<file path="src/rtl/pipe_hazard_ctrl_pkg.sv">
// SimpleCPU ISA constants and decode helpers shared by the hazard controller.
package pipe_hazard_ctrl_pkg;

  localparam logic [3:0] OP_ADD     = 4'h1;
  localparam logic [3:0] OP_SUB     = 4'h2;
  localparam logic [3:0] OP_AND     = 4'h3;
  localparam logic [3:0] OP_OR      = 4'h4;
  localparam logic [3:0] OP_XOR     = 4'h5;
  localparam logic [3:0] OP_OUT     = 4'h6;
  localparam logic [3:0] OP_IN      = 4'h7;
  localparam logic [3:0] OP_MOV     = 4'h8;
  localparam logic [3:0] OP_LOAD    = 4'hD;
  localparam logic [3:0] OP_STORE   = 4'hE;
  localparam logic [3:0] OP_LOADIMM = 4'hF;

  localparam logic [7:0] ISA_NOP = 8'h00;

  typedef enum logic [1:0] {
    SEL_RF    = 2'b00,
    SEL_EXMEM = 2'b01,
    SEL_MEMWB = 2'b10
  } fwd_sel_e;

  function automatic logic [3:0] op_of(input logic [7:0] ins);
    return ins[7:4];
  endfunction

  function automatic logic [1:0] ra_of(input logic [7:0] ins);
    return ins[3:2];
  endfunction

  function automatic logic [1:0] rb_of(input logic [7:0] ins);
    return ins[1:0];
  endfunction

  // True when an instruction with the given read flags sources register r.
  function automatic logic uses_reg(input logic rd_a, input logic rd_b,
                                    input logic [7:0] ins, input logic [1:0] r);
    return (rd_a && (ra_of(ins) == r)) || (rd_b && (rb_of(ins) == r));
  endfunction

  // Youngest producer wins; a load in MEM has no data yet so it never forwards.
  function automatic fwd_sel_e fwd_pick(input logic rd, input logic [1:0] r,
                                        input logic mem_wr, input logic mem_is_load,
                                        input logic [1:0] mem_dst,
                                        input logic wb_wr, input logic [1:0] wb_dst);
    if (!rd) begin
      return SEL_RF;
    end else if (mem_wr && !mem_is_load && (mem_dst == r)) begin
      return SEL_EXMEM;
    end else if (wb_wr && (wb_dst == r)) begin
      return SEL_MEMWB;
    end else begin
      return SEL_RF;
    end
  endfunction

endpackage

</file>
<file path="src/rtl/pipe_hazard_ctrl_if.sv">
// Pipe-side signal bundle of the hazard controller; slave is the controller.
interface pipe_hazard_ctrl_if #(parameter int CNT_W = 16);
  logic [7:0]       id_ins;
  logic             br_taken;
  logic             pc_en;
  logic             ifid_en;
  logic             ifid_flush;
  logic             idex_bubble;
  logic [1:0]       fwd_a_sel;
  logic [1:0]       fwd_b_sel;
  logic [CNT_W-1:0] stall_cnt;
  logic [CNT_W-1:0] flush_cnt;

  modport master (output id_ins, br_taken,
                  input  pc_en, ifid_en, ifid_flush, idex_bubble,
                         fwd_a_sel, fwd_b_sel, stall_cnt, flush_cnt);

  modport slave  (input  id_ins, br_taken,
                  output pc_en, ifid_en, ifid_flush, idex_bubble,
                         fwd_a_sel, fwd_b_sel, stall_cnt, flush_cnt);
endinterface

</file>
<file path="src/rtl/pipe_hazard_ctrl_dec.sv">
// ins_class_dec: classifies one instruction byte as RF writer / ra reader / rb reader.
module ins_class_dec
  import pipe_hazard_ctrl_pkg::*;
(
  input  logic [7:0] ins,
  output logic       wr_en,
  output logic [1:0] wr_reg,
  output logic       rd_a,
  output logic       rd_b
);

  logic unused_rb_s;

  assign wr_reg      = ra_of(ins);
  assign unused_rb_s = ^rb_of(ins);

  // Opcode class table.
  always_comb begin
    wr_en = 1'b0;
    rd_a  = 1'b0;
    rd_b  = 1'b0;
    case (op_of(ins))
      OP_ADD, OP_SUB, OP_AND, OP_OR, OP_XOR: begin
        wr_en = 1'b1;
        rd_a  = 1'b1;
        rd_b  = 1'b1;
      end
      OP_OUT: begin
        rd_a  = 1'b1;
      end
      OP_IN, OP_LOAD, OP_LOADIMM: begin
        wr_en = 1'b1;
      end
      OP_MOV: begin
        wr_en = 1'b1;
        rd_b  = 1'b1;
      end
      OP_STORE: begin
        rd_a  = 1'b1;
        rd_b  = 1'b1;
      end
      default: begin
        wr_en = 1'b0;
        rd_a  = 1'b0;
        rd_b  = 1'b0;
      end
    endcase
  end

endmodule

</file>
<file path="src/rtl/pipe_hazard_ctrl.sv">
// Stall/flush/forward controller for the SimpleCPU 5-stage pipe.
// Build option FORWARDING_EN enables EX operand forwarding; without it RAW hazards stall.
module pipe_hazard_ctrl
  import pipe_hazard_ctrl_pkg::*;
#(
  parameter logic [7:0] NOP_INS = ISA_NOP,
  parameter int         CNT_W   = 16
)(
  input  logic               clk,
  input  logic               rst,
  pipe_hazard_ctrl_if.slave  bus
);

  localparam logic [CNT_W-1:0] CNT_MAX = {CNT_W{1'b1}};
  localparam logic [CNT_W-1:0] CNT_ONE = {{(CNT_W-1){1'b0}}, 1'b1};

  logic [7:0]       ex_r, mem_r, wb_r;
  logic [CNT_W-1:0] stall_cnt_r, flush_cnt_r;

  // Index 0 = ID, 1 = EX, 2 = MEM, 3 = WB.
  logic [3:0][7:0]  ins_s;
  logic [3:0]       wr_en_s, rd_a_s, rd_b_s;
  logic [3:0][1:0]  wr_reg_s;
  logic             hazard_s, stall_s, bubble_s, unused_dec_s;
  fwd_sel_e         fwd_a_s, fwd_b_s;

  assign ins_s = {wb_r, mem_r, ex_r, bus.id_ins};

  for (genvar g = 0; g < 4; g++) begin : g_dec
    ins_class_dec u_dec (
      .ins    (ins_s[g]),
      .wr_en  (wr_en_s[g]),
      .wr_reg (wr_reg_s[g]),
      .rd_a   (rd_a_s[g]),
      .rd_b   (rd_b_s[g])
    );
  end

  assign unused_dec_s = ^{wr_en_s, rd_a_s, rd_b_s, wr_reg_s[0]};

`ifdef FORWARDING_EN
  assign hazard_s = (op_of(ex_r) == OP_LOAD) &&
                    uses_reg(rd_a_s[0], rd_b_s[0], bus.id_ins, wr_reg_s[1]);

  // Operand selects come only from the registered shadows.
  always_comb begin
    fwd_a_s = fwd_pick(rd_a_s[1], ra_of(ex_r), wr_en_s[2], op_of(mem_r) == OP_LOAD,
                       wr_reg_s[2], wr_en_s[3], wr_reg_s[3]);
    fwd_b_s = fwd_pick(rd_b_s[1], rb_of(ex_r), wr_en_s[2], op_of(mem_r) == OP_LOAD,
                       wr_reg_s[2], wr_en_s[3], wr_reg_s[3]);
  end
`else
  // No write-through in the RF, so any in-flight producer blocks the reader.
  assign hazard_s = (wr_en_s[1] && uses_reg(rd_a_s[0], rd_b_s[0], bus.id_ins, wr_reg_s[1])) ||
                    (wr_en_s[2] && uses_reg(rd_a_s[0], rd_b_s[0], bus.id_ins, wr_reg_s[2])) ||
                    (wr_en_s[3] && uses_reg(rd_a_s[0], rd_b_s[0], bus.id_ins, wr_reg_s[3]));
  assign fwd_a_s  = SEL_RF;
  assign fwd_b_s  = SEL_RF;
`endif

  // A taken branch squashes the stalled instruction anyway, so it wins.
  assign stall_s  = hazard_s & ~bus.br_taken;
  assign bubble_s = stall_s | bus.br_taken;

  assign bus.pc_en       = ~stall_s;
  assign bus.ifid_en     = ~stall_s;
  assign bus.ifid_flush  = bus.br_taken;
  assign bus.idex_bubble = bubble_s;
  assign bus.fwd_a_sel   = fwd_a_s;
  assign bus.fwd_b_sel   = fwd_b_s;
  assign bus.stall_cnt   = stall_cnt_r;
  assign bus.flush_cnt   = flush_cnt_r;

  // Shadow registers track EX/MEM/WB contents; the pipe never freezes past ID.
  always_ff @(posedge clk) begin
    if (!rst) begin
      ex_r  <= NOP_INS;
      mem_r <= NOP_INS;
      wb_r  <= NOP_INS;
    end else begin
      ex_r  <= bubble_s ? NOP_INS : bus.id_ins;
      mem_r <= ex_r;
      wb_r  <= mem_r;
    end
  end

  // Saturating performance counters.
  always_ff @(posedge clk) begin
    if (!rst) begin
      stall_cnt_r <= {CNT_W{1'b0}};
      flush_cnt_r <= {CNT_W{1'b0}};
    end else begin
      if (stall_s && (stall_cnt_r != CNT_MAX)) begin
        stall_cnt_r <= stall_cnt_r + CNT_ONE;
      end else begin
        stall_cnt_r <= stall_cnt_r;
      end
      if (bus.br_taken && (flush_cnt_r != CNT_MAX)) begin
        flush_cnt_r <= flush_cnt_r + CNT_ONE;
      end else begin
        flush_cnt_r <= flush_cnt_r;
      end
    end
  end

endmodule

</file>
<file path="src/flat_wrapper.sv">
// flat-port wrapper written by rule: the top's interface ports become plain ports
module pipe_hazard_ctrl_flat import pipe_hazard_ctrl_pkg::*;
#(
  parameter logic [7:0] NOP_INS = ISA_NOP,
  parameter int         CNT_W   = 16
)
  (clk, rst, bus_id_ins, bus_br_taken, bus_pc_en, bus_ifid_en, bus_ifid_flush, bus_idex_bubble, bus_fwd_a_sel, bus_fwd_b_sel, bus_stall_cnt, bus_flush_cnt);
  pipe_hazard_ctrl_if #(.CNT_W(CNT_W)) bus_i ();
  input  logic clk;
  input  logic rst;
  input wire logic [$bits(bus_i.id_ins)-1:0] bus_id_ins;
  input wire logic [$bits(bus_i.br_taken)-1:0] bus_br_taken;
  output wire logic [$bits(bus_i.pc_en)-1:0] bus_pc_en;
  output wire logic [$bits(bus_i.ifid_en)-1:0] bus_ifid_en;
  output wire logic [$bits(bus_i.ifid_flush)-1:0] bus_ifid_flush;
  output wire logic [$bits(bus_i.idex_bubble)-1:0] bus_idex_bubble;
  output wire logic [$bits(bus_i.fwd_a_sel)-1:0] bus_fwd_a_sel;
  output wire logic [$bits(bus_i.fwd_b_sel)-1:0] bus_fwd_b_sel;
  output wire logic [$bits(bus_i.stall_cnt)-1:0] bus_stall_cnt;
  output wire logic [$bits(bus_i.flush_cnt)-1:0] bus_flush_cnt;
  assign bus_i.id_ins = bus_id_ins;
  assign bus_i.br_taken = bus_br_taken;
  assign bus_pc_en = bus_i.pc_en;
  assign bus_ifid_en = bus_i.ifid_en;
  assign bus_ifid_flush = bus_i.ifid_flush;
  assign bus_idex_bubble = bus_i.idex_bubble;
  assign bus_fwd_a_sel = bus_i.fwd_a_sel;
  assign bus_fwd_b_sel = bus_i.fwd_b_sel;
  assign bus_stall_cnt = bus_i.stall_cnt;
  assign bus_flush_cnt = bus_i.flush_cnt;
  pipe_hazard_ctrl #(.NOP_INS(NOP_INS), .CNT_W(CNT_W)) u_core (.clk(clk), .rst(rst), .bus(bus_i));
endmodule
</file>
<file path="config.mk">
export PLATFORM = asap7
export DESIGN_NAME = pipe_hazard_ctrl_flat
export DESIGN_NICKNAME = d
export VERILOG_FILES = /design/src/rtl/pipe_hazard_ctrl_pkg.sv /design/src/rtl/pipe_hazard_ctrl_if.sv /design/src/rtl/pipe_hazard_ctrl_dec.sv /design/src/rtl/pipe_hazard_ctrl.sv /design/src/flat_wrapper.sv
export SDC_FILE = /design/constraint.sdc
export NUM_CORES = 1
export LEC_CHECK = 0
export BUFFER_PORTS_ARGS = -buffer_cell BUFx4_ASAP7_75t_R
export CORE_UTILIZATION = 44
export CORNER = BC
export DETAILED_ROUTE_END_ITERATION = 8
export PLACE_DENSITY_LB_ADDON = 0.25
export SLEW_MARGIN = 20
export SYNTH_ARGS = -nofsm -noshare
export SYNTH_HDL_FRONTEND = slang
export SYNTH_SLANG_ARGS = --single-unit
</file>
<file path="constraint.sdc">
# times in ps, capacitances in fF
create_clock -name clk -period 450 [get_ports clk]
set_input_delay 90 -clock clk [delete_from_list [all_inputs] [get_ports clk]]
set_output_delay 90 -clock clk [all_outputs]
set_load 0.5 [all_outputs]
</file>
* Word-level counts from Yosys, hierarchy flattened
Index checks and enable logic that the tools add are counted.
W data, S select, Z words.
** Storage, ports and cells
- Bits in latches :: 0
- Memories :: 0
- Output and inout port bits :: 40
- RAM bits :: 0
- Input bits :: 11
- Memory bits (read-only) :: 0
- Logic and storage cells :: 82
- Flip-flop bits (word level) :: 56
** Operators by class
- Multiplexer cells :: 5
- Magnitude comparators :: 0
- Eq/ne operators :: 43
- Add/sub/neg operators :: 2
- Multiply operators :: 0
- Bitwise gates (word level) :: 5
- Shift operators :: 0
- Reduce and logical (&&, ||, !) cells :: 22
- Div/mod/pow operators :: 0
** Operators with widths (count)
- $eq A4 B3 Y1 const B :: 12
- $eq A4 B4 Y1 const B :: 11
- $add A16 B1 Y16 const B :: 2
- $eq A4 B2 Y1 const B :: 8
- $ne A16 B16 Y1 const B :: 2
- $reduce_or A9 Y1 :: 3
- $eq A4 B1 Y1 const B :: 4
- $reduce_or A7 Y1 :: 2
- $eq A2 B2 Y1 :: 6
- $logic_and A1 B1 Y1 :: 11
- $logic_or A1 B1 Y1 :: 5
- $mux W1 :: 5
- $not A1 Y1 :: 3
- $reduce_or A2 Y1 :: 1
- $and A1 B1 Y1 :: 1
- $or A1 B1 Y1 :: 1

* Longest topological paths before layout
Gate-level depths: netlist (run 1).
- Word-level depth :: 11
- Gate-level depth with buffers :: 10
- Gate-level depth less buffers :: 7

* Hierarchy
From an unflattened synthesis (run 1), not the netlist that was laid out.
** Unflattened totals
- Cell total of the unflattened synthesis :: 369
- Area, all modules :: 44.848 µm²
** By module, submodules not included
- pipe_hazard_ctrl :: seq. area each 16.330 µm², area each 38.316 µm², cells each 297, instances 1
- ins_class_dec :: seq. area each 0.000 µm², area each 1.633 µm², cells each 18, instances 4

* Worst setup path after synthesis (run 1)
OpenSTA, ideal clock, no wires.
- Path kind :: in2out
- Start :: input bus_id_ins[5]
- End :: output bus_pc_en
- Stages :: 9
- Path buffers :: 4
- Data required time :: 360.0 ps
- Path slack :: 95.7 ps
- Arrival time :: 264.3 ps
- Cells stage by stage :: BUFx3 -> XOR2x2 -> AO22x1 -> OR4x1 -> AO32x1 -> AO31x2 -> BUFx6f -> BUFx4f -> BUFx2
** On the way
- Cells in the longest elaborated chain, start to end :: 10
- Elaborated cells between the ends (all ways) :: 28
- Classes of those cells :: 8 x eq/ne; 2 x mux; 2 x bitwise; 16 x reduce/logical
** Ends and longest elaborated chain
- start, declared :: RTL line flat_wrapper.sv:11 : input wire logic [$bits(bus_i.id_ins)-1:0] bus_id_ins;
- $eq A4 B4 Y1, or another cell as far along :: RTL line pipe_hazard_ctrl_dec.sv:22 : case (op_of(ins))
- $reduce_or A7 Y1 (no source line)
- $mux W1 :: RTL line pipe_hazard_ctrl_dec.sv:22
- $logic_and A1 B1 Y1 :: RTL line pipe_hazard_ctrl_pkg.sv:39 : return (rd_a && (ra_of(ins) == r)) || (rd_b && (rb_of(ins) == r));
- $logic_or A1 B1 Y1 :: RTL line pipe_hazard_ctrl_pkg.sv:39
- $logic_and A1 B1 Y1, on equally long branches :: RTL line pipe_hazard_ctrl.sv:54, pipe_hazard_ctrl.sv:55
- $logic_or A1 B1 Y1 :: RTL line pipe_hazard_ctrl.sv:54 : assign hazard_s = (wr_en_s[1] && uses_reg(rd_a_s[0], rd_b_s[0], bus.id_ins, wr_reg_s[1])) ||
- $logic_or A1 B1 Y1 * :: RTL line pipe_hazard_ctrl.sv:55 : (wr_en_s[2] && uses_reg(rd_a_s[0], rd_b_s[0], bus.id_ins, wr_reg_s[2])) ||
- $and A1 B1 Y1 * :: RTL line pipe_hazard_ctrl.sv:62 : assign stall_s = hazard_s & ~bus.br_taken;
- $not A1 Y1 *
- end, declared :: RTL line flat_wrapper.sv:13 : output wire logic [$bits(bus_i.pc_en)-1:0] bus_pc_en;
Every way passes the cells marked *; elsewhere a longest branch is shown, timed or not.

* Final worst setup path (run 1)
- Start :: input bus_id_ins[5]
- End :: output bus_pc_en
** On the way
- Cells in the longest elaborated chain, start to end :: 10
- Elaborated cells between the ends (all ways) :: 28
- Classes of those cells :: 8 x eq/ne; 2 x mux; 2 x bitwise; 16 x reduce/logical
** Ends and longest elaborated chain
- $eq A4 B4 Y1, or another cell as far along :: RTL line pipe_hazard_ctrl_dec.sv:22
- $reduce_or A7 Y1 (no source line)
- $mux W1 :: RTL line pipe_hazard_ctrl_dec.sv:22
- $logic_and A1 B1 Y1 :: RTL line pipe_hazard_ctrl_pkg.sv:39
- $logic_or A1 B1 Y1 :: RTL line pipe_hazard_ctrl_pkg.sv:39
- $logic_and A1 B1 Y1, on equally long branches :: RTL line pipe_hazard_ctrl.sv:54, pipe_hazard_ctrl.sv:55
- $logic_or A1 B1 Y1 :: RTL line pipe_hazard_ctrl.sv:54
- $logic_or A1 B1 Y1 * :: RTL line pipe_hazard_ctrl.sv:55
- $and A1 B1 Y1 * :: RTL line pipe_hazard_ctrl.sv:62
- $not A1 Y1 * :: RTL line pipe_hazard_ctrl.sv:65 : assign bus.pc_en = ~stall_s;
Marked as above.

==> results.md, run 1 <==
* Status: finished, final reports clean
* Max-cap violations at 0
* Num CTS Buffers at 5
* Vias at about 2400
* Synth cell types at 35
* Clk pin slew, worst setup/hold paths at between 20 and 30 ps
* Hold Crit Endpoint: u_core.wb_r[4]$_SDFF_PN0_
* M4 Use GR at around 2.2%
* Yosys warns at 1
* Crit path max fanout at 10
* Synth top cells by count: DFFHQNx1, INVx1, OAI21x1
* Endpoints failing hold at 0
* Worst path required time at 360 ps
* Post-CTS Repair Setup Buffers at 0
* Critical setup path kind: in -> out
* Antenna Violating Nets Remaining at 0
* Leakage at 28.05 nW
* Share of post-route cells with drive strength above 1 at between 30% and 40%
* Slew Limit Fails at 0
* Initial core utilization at 45.38%
* Avg Cell Area, Syn at around 0.13 sq um
* Vias per cell at a little over 6
* Starting DRT DRC Count at 35
* Final period util at a little under 80%
* Root Driver: BUFx2
* Synth area leader: DFFHQNx1
* Largest net degree at the start of global routing at 42
* CTS tree: built
* Clk sinks at 50
* Most common cell in the netlist: DFFHQNx1
* GR Util All Layers at between 5 and 6%
* TritonRoute pass-1 iters at 4
* Peak supply drop at 1.963 mV
* Data arrival time of the critical path at roughly 260 ps
* Global route hottest layer: M2
* Final WS setup at a little under 100 ps
* Die area at between 100 and 150 sq um
* CTS Hold Bufs at 0
* Post-Syn Area at 36.68 sq um
* Synth-to-Final Area Change at 15.90%
* Actual slew at the worst max-slew pin at 98.91 ps
* Design Power at ~0.28 mW
* Post-detailed-routing wire length at just under 600 um
* Net switching power at 0.07276 mW
* Post-synth top flop: DFFHQNx1
* Htree depth at 2
* Height of the chip at 11.13 um
* Clock latency on the worst-skew pair at around 42 ps
* R2R depth at 7
* Pwr dens at roughly 6700 nW/um^2
* M2 Use GR at around an eighth
* Cts repair resizes at 0
* Power share of the sequential group at between 60 and 70%
* Synth top area share at 39.75%
* Clock power frac at a little over a quarter
* Register area share after synthesis at 39.75%
* Skew final at roughly 4.7 ps
* Worst R2R End: u_core.bus.stall_cnt[8]$_SDFFE_PN0P_
* Placed cell count at 378
* Min Tclk post-route at about 350 ps
* Num rows at 33
* Number of global-route vias before repair at roughly 2300
* Placer Congestion at around 0.51
* Post-DP HPWL at 438.6 um
* Max Fclk at 2847 MHz
* Hold Crit Class: reg -> reg
* RSZ-0062 raised after global routing: false
* Port bufs at 46
* Startpoint class of the critical path: input port
* Final setup vio count at 0
* Core area at approximately 81 sq um
* GR Util M3 at about an eighth
* R2R Setup Slk at about 190 ps
* Net Sw Frac at 25.58%
* Setup slack at placement at between 90 and 100 ps
* Cells after synthesis at about 280
* Area contributors post-synth: DFFHQNx1, XNOR2x2, OAI21x1
* Die X at 11.13 um
* Setup_tns at 0 ps
* Layout Utilization at a little over half
* Wire per inst at 1.501 um
* Clock buffer depth at 2
* Final #Nets at between 300 and 400
* #FFs+latches synth at 50
* N_diodes at 0
* Synth async-reset ratio at 0%
* I/O pin count at 51
* Fin cells at between 300 and 400
* Reg-to-Reg Start: u_core.bus.stall_cnt[0]$_SDFFE_PN0P_
* Rel. slew slack at 69.09%
* Setup crit end kind: output port
* Hold path startpoint: u_core.mem_r[4]$_SDFF_PN0_
* Grt ovf at 0
* Int Pwr at 0.2117 mW
* Gate power share at 12.8%
* Hold depth at 1
* DRC Markers at 0
* First-pass GRT wire length at approximately 970 um
kinds of logic (layout without fill, tap and decap cells):
kind of cell	after synthesis	in the layout	share of synthesized area (%)
compound gates	50	50	15.82
xor+xnor	20	20	8.744
buf+inv	60	97	9.380
flops	50	50	39.75
other cells	1	4	0.1192
simple gates	98	98	26.19
placed cells by master, fill, tap and decap left out, drive strengths merged, types with 3 or more instances in the layout:
| cell type | n |
|---|---|
| AND2 | 13 |
| OA21 | 3 |
| AO21 | 6 |
| BUF | 53 |
| NAND2 | 5 |
| AOI21 | 5 |
| DFFHQN | 50 |
| TIELO | 4 |
| OR3 | 18 |
| XNOR2 | 18 |
| OAI21 | 20 |
| OA211 | 11 |
| NOR2 | 13 |
| AND3 | 19 |
| OR4 | 12 |
| OR5 | 7 |
| OR2 | 7 |
| INV | 44 |
layout make-up:
type / instances / area (sq um)
fill: 444 / 38.32
multi-input combinational: 168 / 18.62
sequential: 50 / 14.58
timing repair buffer: 47 / 4.782
tap: 66 / 1.925
inverter: 43 / 1.881
clock buffer: 6 / 0.4811
tie: 4 / 0.1750
clock inverter: 1 / 0.07290
registers in the layout (all words and copies together), names as in the netlist:
name,count
u_core.bus.flush_cnt,16
u_core.bus.stall_cnt,16
u_core.ex_r,6
u_core.mem_r,6
u_core.wb_r,6
worst max-delay path, stage by stage:
cell and delay, ps:
BUFx4 20, XOR2x2 20, AO22x1 23, OR4x1 26, AO32x1 25, AO31x2 27, BUFx4 26
how the worst max path moves through the flow:
stage / startpoint / endpoint / slack (ps) / depth (start not counted)
floorplan: bus_id_ins[5] / bus_pc_en / 96 / 9
detailed placement: bus_id_ins[5] / bus_pc_en / 100 / 7
finish: bus_id_ins[5] / bus_pc_en / 99 / 7
global route: bus_id_ins[5] / bus_pc_en / 95 / 7
CTS: bus_id_ins[5] / bus_pc_en / 100 / 7
global placement: bus_id_ins[5] / bus_pc_en / 102 / 7
power by group through the flow:
| stage | Combinational [mW] | Clock [mW] | Sequential (mW) |
|---|---|---|---|
| floorplan | 0.0295 | 0 | 0.180 |
| global placement | 0.0361 | 0 | 0.180 |
| detailed placement | 0.0363 | 0 | 0.180 |
| CTS | 0.0364 | 0.0764 | 0.174 |
| global route | 0.0379 | 0.0794 | 0.174 |
| finish | 0.0363 | 0.0744 | 0.174 |
per-stage QoR:
step	cell area (sq um)	hold slack [ps]
floorplan	36.81	37.24
detailed placement	41.96	39.38
CTS	42.52	39.61
global placement	41.96	39.62
global route	42.52	41.02
finish	42.52	38.60
layer usage:
metal | up-vias | routed length, um
M7 | - | 0
M6 | 0 | 0
M5 | 0 | 20
M4 | 26 | 39
M3 | 91 | 279
M2 | 1254 | 238
M1 | 1006 | -
No activity file was read; power rests on OpenSTA's default activity.
==> inputs of run 2 (changes only) <==
==> constraint.sdc (replaced) <==
# times in ps, capacitances in fF
create_clock -name clk -period 290 [get_ports clk]
set_input_delay 58 -clock clk [delete_from_list [all_inputs] [get_ports clk]]
set_output_delay 58 -clock clk [all_outputs]
set_load 0.5 [all_outputs]
==> results.md, run 2 (synthesized netlist as in run 1, its figures left out) <==
* Grt ovf at 0 (unchanged)
* Area after DPL at 42.46 sq um (+1.2%)
* Min Tclk post-route at roughly 280 ps
* R2R Setup Slk at 33 ps (-158 ps)
* Worst R2R End: u_core.bus.stall_cnt[8]$_SDFFE_PN0P_
* Die area at 123.9 sq um (unchanged)
* Hold Crit Class: in -> reg
* CP max stage cell: DFFHQNx1
* Highest cell delay on the worst timing path at 51 ps (+24 ps)
* Wire per inst at 1.490 um (-0.77%)
* Num CTS Buffers at 5 (unchanged)
* Startpoint class of the critical path: flop
* Setup crit end kind: output port
* Port bufs at 46 (unchanged)
* CTS Hold Bufs at 0 (unchanged)
* Levels on crit path at 5 (-2)
* Fin cells at 390 (+1.3%)
* Crit path max fanout at 6 (-4)
* Slew Limit Fails at 0 (unchanged)
* Number of global-route vias before repair at 2304 (-0.78%)
* Htree depth at 2 (unchanged)
* GR Util All Layers at 6.000% (+0.095 points)
* M4 wire length at 37 um (-5.1%)
* Core area at 80.83 sq um (unchanged)
* Commonest non-fill, non-tap cell in the layout: DFFHQNx1
* TritonRoute pass-1 iters at 4 (unchanged)
* Placer Congestion at 0.5205 (+2.7%)
* Crit path to: bus_pc_en
* DRC Markers at 0 (unchanged)
* Buffers and inverters on the worst path at 1 (-1)
* Starting DRT DRC Count at 45 (+29%)
* Post-detailed-routing wire length at 581 um (+0.52%)
* Net switching power at 0.1138 mW (+56%)
* Setup_tns at 0 ps (unchanged)
* Antenna Violating Nets Remaining at 0 (unchanged)
* Gate power share at 12.3% (-0.5 points)
* Actual slew at the worst max-slew pin at 97.28 ps (-1.634 ps)
* Design area at 43.33 sq um (+1.9%)
* Synth-to-Final Area Change at 18.13%
* Setup slack at placement at 12.68 ps (-87.23 ps)
* Largest net degree at the start of global routing at 42 (unchanged)
* Clk pin slew, worst setup/hold paths at 34 ps (+4 ps)
* Die X at 11.13 um (unchanged)
* Peak supply drop at 2.755 mV (+40%)
* Net Sw Frac at 23.51% (-2.1 points)
* Critical Path, Cell by Cell: XNOR2x2 > OR4x1 > AO32x1 > AO31x2 > BUFx4
* Skew final at 5.587 ps (+0.8678 ps)
* Share of post-route cells with drive strength above 1 at 38.27% (+0.97 points)
* Root Driver: BUFx2
* Num rows at 33 (unchanged)
* Worst path required time at 232 ps (-128 ps)
* N_diodes at 0 (unchanged)
* First-pass GRT wire length at 979 um (+1.2%)
* Initial core utilization at 45.38% (unchanged)
* Final #Nets at 335 (+1.5%)
* Endpoints failing hold at 0 (unchanged)
* Max Fclk at about 3600 MHz
* Leakage at 29.21 nW (+4.1%)
* Final period util at between 90% and 100%
* Vias per cell at 6.141 (-0.53%)
* Critical Path Source: u_core.mem_r[3]$_SDFF_PN0_
* Post-CTS Repair Setup Buffers at 0 (unchanged)
* Status: finished, final reports clean
* CTS tree: built
* Rel. slew slack at 69.60% (+0.51 points)
* Pwr dens at 11180 nW/um^2 (+67%)
* Cts repair resizes at 0 (unchanged)
* M3 routed WL at 279 um (unchanged)
* Clock power frac at 32.2% (+6.0 points)
* Int Pwr at 0.3705 mW (+75%)
* Placed cell count at 383 (+1.3%)
* Clk sinks at 50 (unchanged)
* Critical setup path kind: reg -> out
* Power share of the sequential group at 55.5% (-5.6 points)
* CP top delay family: flip-flops
* Commonest non-fill, non-tap cells in the layout: DFFHQNx1, BUFx4, INVx1, OAI21x1, AND3x1
* Height of the chip at 11.13 um (unchanged)
* Vias at 2395 (+0.76%)
* Max-cap violations at 0 (unchanged)
* Hold depth at 2 (+1)
* Post-DP HPWL at 438.5 um (about the same)
* I/O pin count at 51 (unchanged)
* Clock buffer depth at 2 (unchanged)
* Final WS setup at 10.89 ps (-87.87 ps)
* Reg-to-Reg Start: u_core.bus.stall_cnt[2]$_SDFFE_PN0P_
* R2R depth at 7 (unchanged)
* RSZ-0062 raised after global routing: false
* Final setup vio count at 0 (unchanged)
* M2 WL at 242 um (+1.7%)
* Data arrival time of the critical path at 221 ps (-40 ps)
* Clock latency on the worst-skew pair at 42 ps (about the same)
run 2: how the worst min path moves through the flow:
stage                                          start                                     to  slack [ps]
2_1_floorplan  u_core.bus.flush_cnt[15]$_SDFFE_PN0P_  u_core.bus.flush_cnt[15]$_SDFFE_PN0P_          37
3_3_place_gp   u_core.bus.flush_cnt[15]$_SDFFE_PN0P_  u_core.bus.flush_cnt[15]$_SDFFE_PN0P_          40
3_5_place_dp   u_core.bus.flush_cnt[15]$_SDFFE_PN0P_  u_core.bus.flush_cnt[15]$_SDFFE_PN0P_          39
4_1_cts                                bus_id_ins[6]              u_core.ex_r[6]$_SDFF_PP0_          30
5_1_grt                                bus_id_ins[6]              u_core.ex_r[6]$_SDFF_PP0_          28
6_report                               bus_id_ins[3]              u_core.ex_r[3]$_SDFF_PP0_          31
run 2: final cells by class:
type	count	area, sq um
inverters	43	1.881
fillers	440	37.50
repair buffers	52	5.278
multi-input cells	168	18.62
well taps	66	1.925
clock buffers	7	0.8748
tie cells	4	0.1750
flip-flops and latches	50	14.58
run 2: per-layer routing:
layer  vias up  GRT usage, %  share of wire [%]
M7           -             0                  0
M4          30         2.123                6.4
M6           0             0                  0
M3          91         12.02                 48
M1        1016             -                  -
M5           0         1.798                3.4
M2        1258         13.20                 42
run 2: power groups by stage:
stage / combinational (mW) / clock, mW / sequential (mW)
floorplan: 0.0460 / 0 / 0.279
global placement: 0.0594 / 0 / 0.279
detailed placement: 0.0595 / 0 / 0.279
CTS: 0.0597 / 0.158 / 0.269
global route: 0.0621 / 0.163 / 0.270
finish: 0.0595 / 0.156 / 0.269
run 2: metrics by stage:
stage | total power, mW | util (%) | hold slack (ps)
2_1_floorplan | 0.3254 | - | 37.24
3_3_place_gp | 0.3386 | 52.53 | 39.59
3_5_place_dp | 0.3388 | 52.53 | 38.76
4_1_cts | 0.4872 | 53.61 | 29.99
5_1_grt | 0.4951 | 53.61 | 28.42
6_report | 0.4843 | 53.61 | 30.54
==> inputs of run 3 (changes only) <==
--- a/config.mk
+++ b/config.mk
@@ -5,6 +5,7 @@
 export SDC_FILE = /design/constraint.sdc
 export NUM_CORES = 1
 export LEC_CHECK = 0
+export ABC_AREA = 1
 export BUFFER_PORTS_ARGS = -buffer_cell BUFx4_ASAP7_75t_R
 export CORE_UTILIZATION = 44
 export CORNER = BC
==> results.md, run 3 <==
* GR Util All Layers at 6.033% (+0.033 points)
* Max-cap violations at 0 (unchanged)
* Port bufs at 46 (unchanged)
* Slew Limit Fails at 0 (unchanged)
* Die area at 142.6 sq um (+15%)
* Synth-to-Final Area Change at 15.52%
* Actual slew at the worst max-slew pin at 69.80 ps (-27.47 ps)
* Reg-to-Reg Start: u_core.bus.stall_cnt[0]$_SDFFE_PN0P_
* TritonRoute pass-1 iters at 3 (-1)
* Commonest non-fill, non-tap cell in the layout: DFFHQNx1
* R2R depth at 10 (+3)
* Grt ovf at 0 (unchanged)
* Endpoints failing hold at 0 (unchanged)
* DRC Markers at 0 (unchanged)
* Min Tclk post-route at 280.8 ps (+1.640 ps)
* Setup crit end kind: output port
* Final setup vio count at 0 (unchanged)
* Final WS setup at 9.248 ps (-1.640 ps)
* Data arrival time of the critical path at 223 ps (+2 ps)
* Clock buffer depth at 2 (unchanged)
* Design area at 50.26 sq um (+16%)
* Synth top area share at 33.51% (-6.2 points)
* Synth area leader: DFFHQNx1
* Critical Path Source: u_core.wb_r[4]$_SDFF_PN0_
* Pwr dens at 10200 nW/um^2 (-8.7%)
* Synth cell types at 29 (-17%)
* Height of the chip at 11.94 um (+7.3%)
* Post-detailed-routing wire length at 656 um (+13%)
* Clk sinks at 50 (unchanged)
* Post-DP HPWL at 530.1 um (+21%)
* Startpoint class of the critical path: flop
* Cells after synthesis at 345 (+24%)
* Vias per cell at 5.747 (-6.4%)
* #FFs+latches synth at 50 (unchanged)
* Num rows at 36 (+9.1%)
* Setup_tns at 0 ps (unchanged)
* Yosys warns at 1 (unchanged)
* Post-synth top flop: DFFHQNx1
* CTS Hold Bufs at 0 (unchanged)
* Rel. slew slack at 78.19% (+8.6 points)
* Final period util at 96.81% (+0.57 points)
* Largest net degree at the start of global routing at 22 (-48%)
* Share of post-route cells with drive strength above 1 at 31.97% (-6.3 points)
* Crit path to: bus_idex_bubble
* R2R Setup Slk at 46 ps (+13 ps)
* Max Fclk at 3562 MHz (-0.58%)
* Register area share after synthesis at 33.51% (-6.2 points)
* Htree depth at 2 (unchanged)
* Skew final at 3.586 ps (-2.001 ps)
* Worst R2R End: u_core.bus.stall_cnt[10]$_SDFFE_PN0P_
* Clk pin slew, worst setup/hold paths at 33 ps (about the same)
* Commonest non-fill, non-tap cells in the layout: DFFHQNx1, NOR2x1, INVx1, BUFx4, NAND2x1
* Avg Cell Area, Syn at 0.1261 sq um (-4.1%)
* Setup slack at placement at 17.06 ps (+4.382 ps)
* Core area at 96.05 sq um (+19%)
* Final #Nets at 401 (+20%)
* Critical setup path kind: reg -> out
* Levels on crit path at 8 (+3)
* Clock latency on the worst-skew pair at 42 ps (about the same)
* Antenna Violating Nets Remaining at 0 (unchanged)
* CP max stage cell: DFFHQNx1
* Number of global-route vias before repair at 2643 (+15%)
* CP top delay family: simple AND/OR/NAND/NOR gates
* Highest cell delay on the worst timing path at 44 ps (-6 ps)
* Most common cell in the netlist: DFFHQNx1
* Crit-path most repeated cell: NAND2x1
* Hold Crit Class: in -> reg
* I/O pin count at 51 (unchanged)
* FILL cells at 526 (+20%)
* Die X at 11.94 um (+7.3%)
* Leakage at 31.67 nW (+8.4%)
* Wire per inst at 1.417 um (-4.9%)
* Initial core utilization at 45.29% (-0.087 points)
* Area contributors post-synth: DFFHQNx1, NOR2x1, NAND2x1
* Buffers and inverters on the worst path at 2 (+1)
* Num CTS Buffers at 5 (unchanged)
* Worst path required time at 232 ps (about the same)
* Fin Hold WS at 33.02 ps (+2.473 ps)
* Placer Congestion at 0.5306 (+1.9%)
* CTS tree: built
* Synth top cells by count: DFFHQNx1, NOR2x1, INVx1
* Area after DPL at 49.37 sq um (+16%)
* First-pass GRT wire length at 1108 um (+13%)
* N_diodes at 0 (unchanged)
* Post-Syn Area at 43.51 sq um (+19%)
* Crit path max fanout at 2 (-4)
* Vias at 2661 (+11%)
* Status: finished, final reports clean
* Peak supply drop at 2.768 mV (+0.48%)
* Critical Path, Cell by Cell: NAND2x1 > XOR2x2 > AO21x2 > INVx1 > OAI21x1 > NAND2x1 > OR3x4 > BUFx4
* Synth async-reset ratio at 0% (unchanged)
* Root Driver: BUFx2
* Starting DRT DRC Count at 47 (+4.4%)
* RSZ-0062 raised after global routing: false
==> run 3: layer usage <==
layer  global-route usage (%)  wire, um
M7                          0         0
M6                          0         0
M5                      1.697        27
M4                      2.473        54
M3                      11.95       304
M2                      13.39       269
==> run 3: where the power goes <==
group | switching (mW) | total, mW | internal (mW)
Clock | 0.0843 | 0.144 | 0.0598
Combinational | 0.0489 | 0.0927 | 0.0438
Sequential | 0.00759 | 0.276 | 0.268
==> run 3: area by class of cell <==
type                       count  area (sq um)  share of cell area [%]
inverter                      53         2.420                   4.816
tie                            4        0.1750                  0.3481
sequential                    50         14.58                   29.01
timing repair buffer          48         4.870                   9.690
tap                           72         2.100                   4.178
multi-input combinational    228         25.33                   50.39
clock buffer                   8        0.7873                   1.567
==> run 3: kinds of logic (layout without fill, tap and decap cells) <==
| kind of cell | Yosys count | after routing | share of synthesized area, % |
|---|---|---|---|
| and+or+nand+nor | 136 | 136 | 30.76 |
| other | 1 | 4 | 0.1005 |
| DFF | 50 | 50 | 33.51 |
| buffers and inverters | 66 | 109 | 8.210 |
| xor gates and xnor gates | 30 | 30 | 11.06 |
| AOI/OAI and AO/OA | 62 | 62 | 16.35 |
==> run 3: worst min-delay path by stage <==
| stage | startpoint | endpoint | cells past startpoint |
|---|---|---|---|
| floorplan | u_core.bus.flush_cnt[7]$_SDFFE_PN0P_ | u_core.bus.flush_cnt[7]$_SDFFE_PN0P_ | 1 |
| global placement | u_core.bus.flush_cnt[7]$_SDFFE_PN0P_ | u_core.bus.flush_cnt[7]$_SDFFE_PN0P_ | 1 |
| detailed placement | u_core.bus.flush_cnt[7]$_SDFFE_PN0P_ | u_core.bus.flush_cnt[7]$_SDFFE_PN0P_ | 1 |
| CTS | bus_id_ins[7] | u_core.ex_r[7]$_SDFF_PP0_ | 2 |
| global route | bus_id_ins[7] | u_core.ex_r[7]$_SDFF_PP0_ | 2 |
| finish | bus_id_ins[7] | u_core.ex_r[7]$_SDFF_PP0_ | 2 |
==> run 3: what timing repair did <==
action / CTS / global route
endpoints found under the setup margin: 0 / 1
setup buffers: 0 / 1
resized for setup: 0 / 1
==> run 3: metrics by stage <==
stage / power [mW] / util (%) / cells
floorplan: 0.3605 / - / 348
global placement: 0.3786 / 51.40 / 454
detailed placement: 0.3795 / 51.40 / 454
CTS: 0.5161 / 52.22 / 462
global route: 0.5268 / 52.32 / 463
finish: 0.5128 / 52.32 / 463
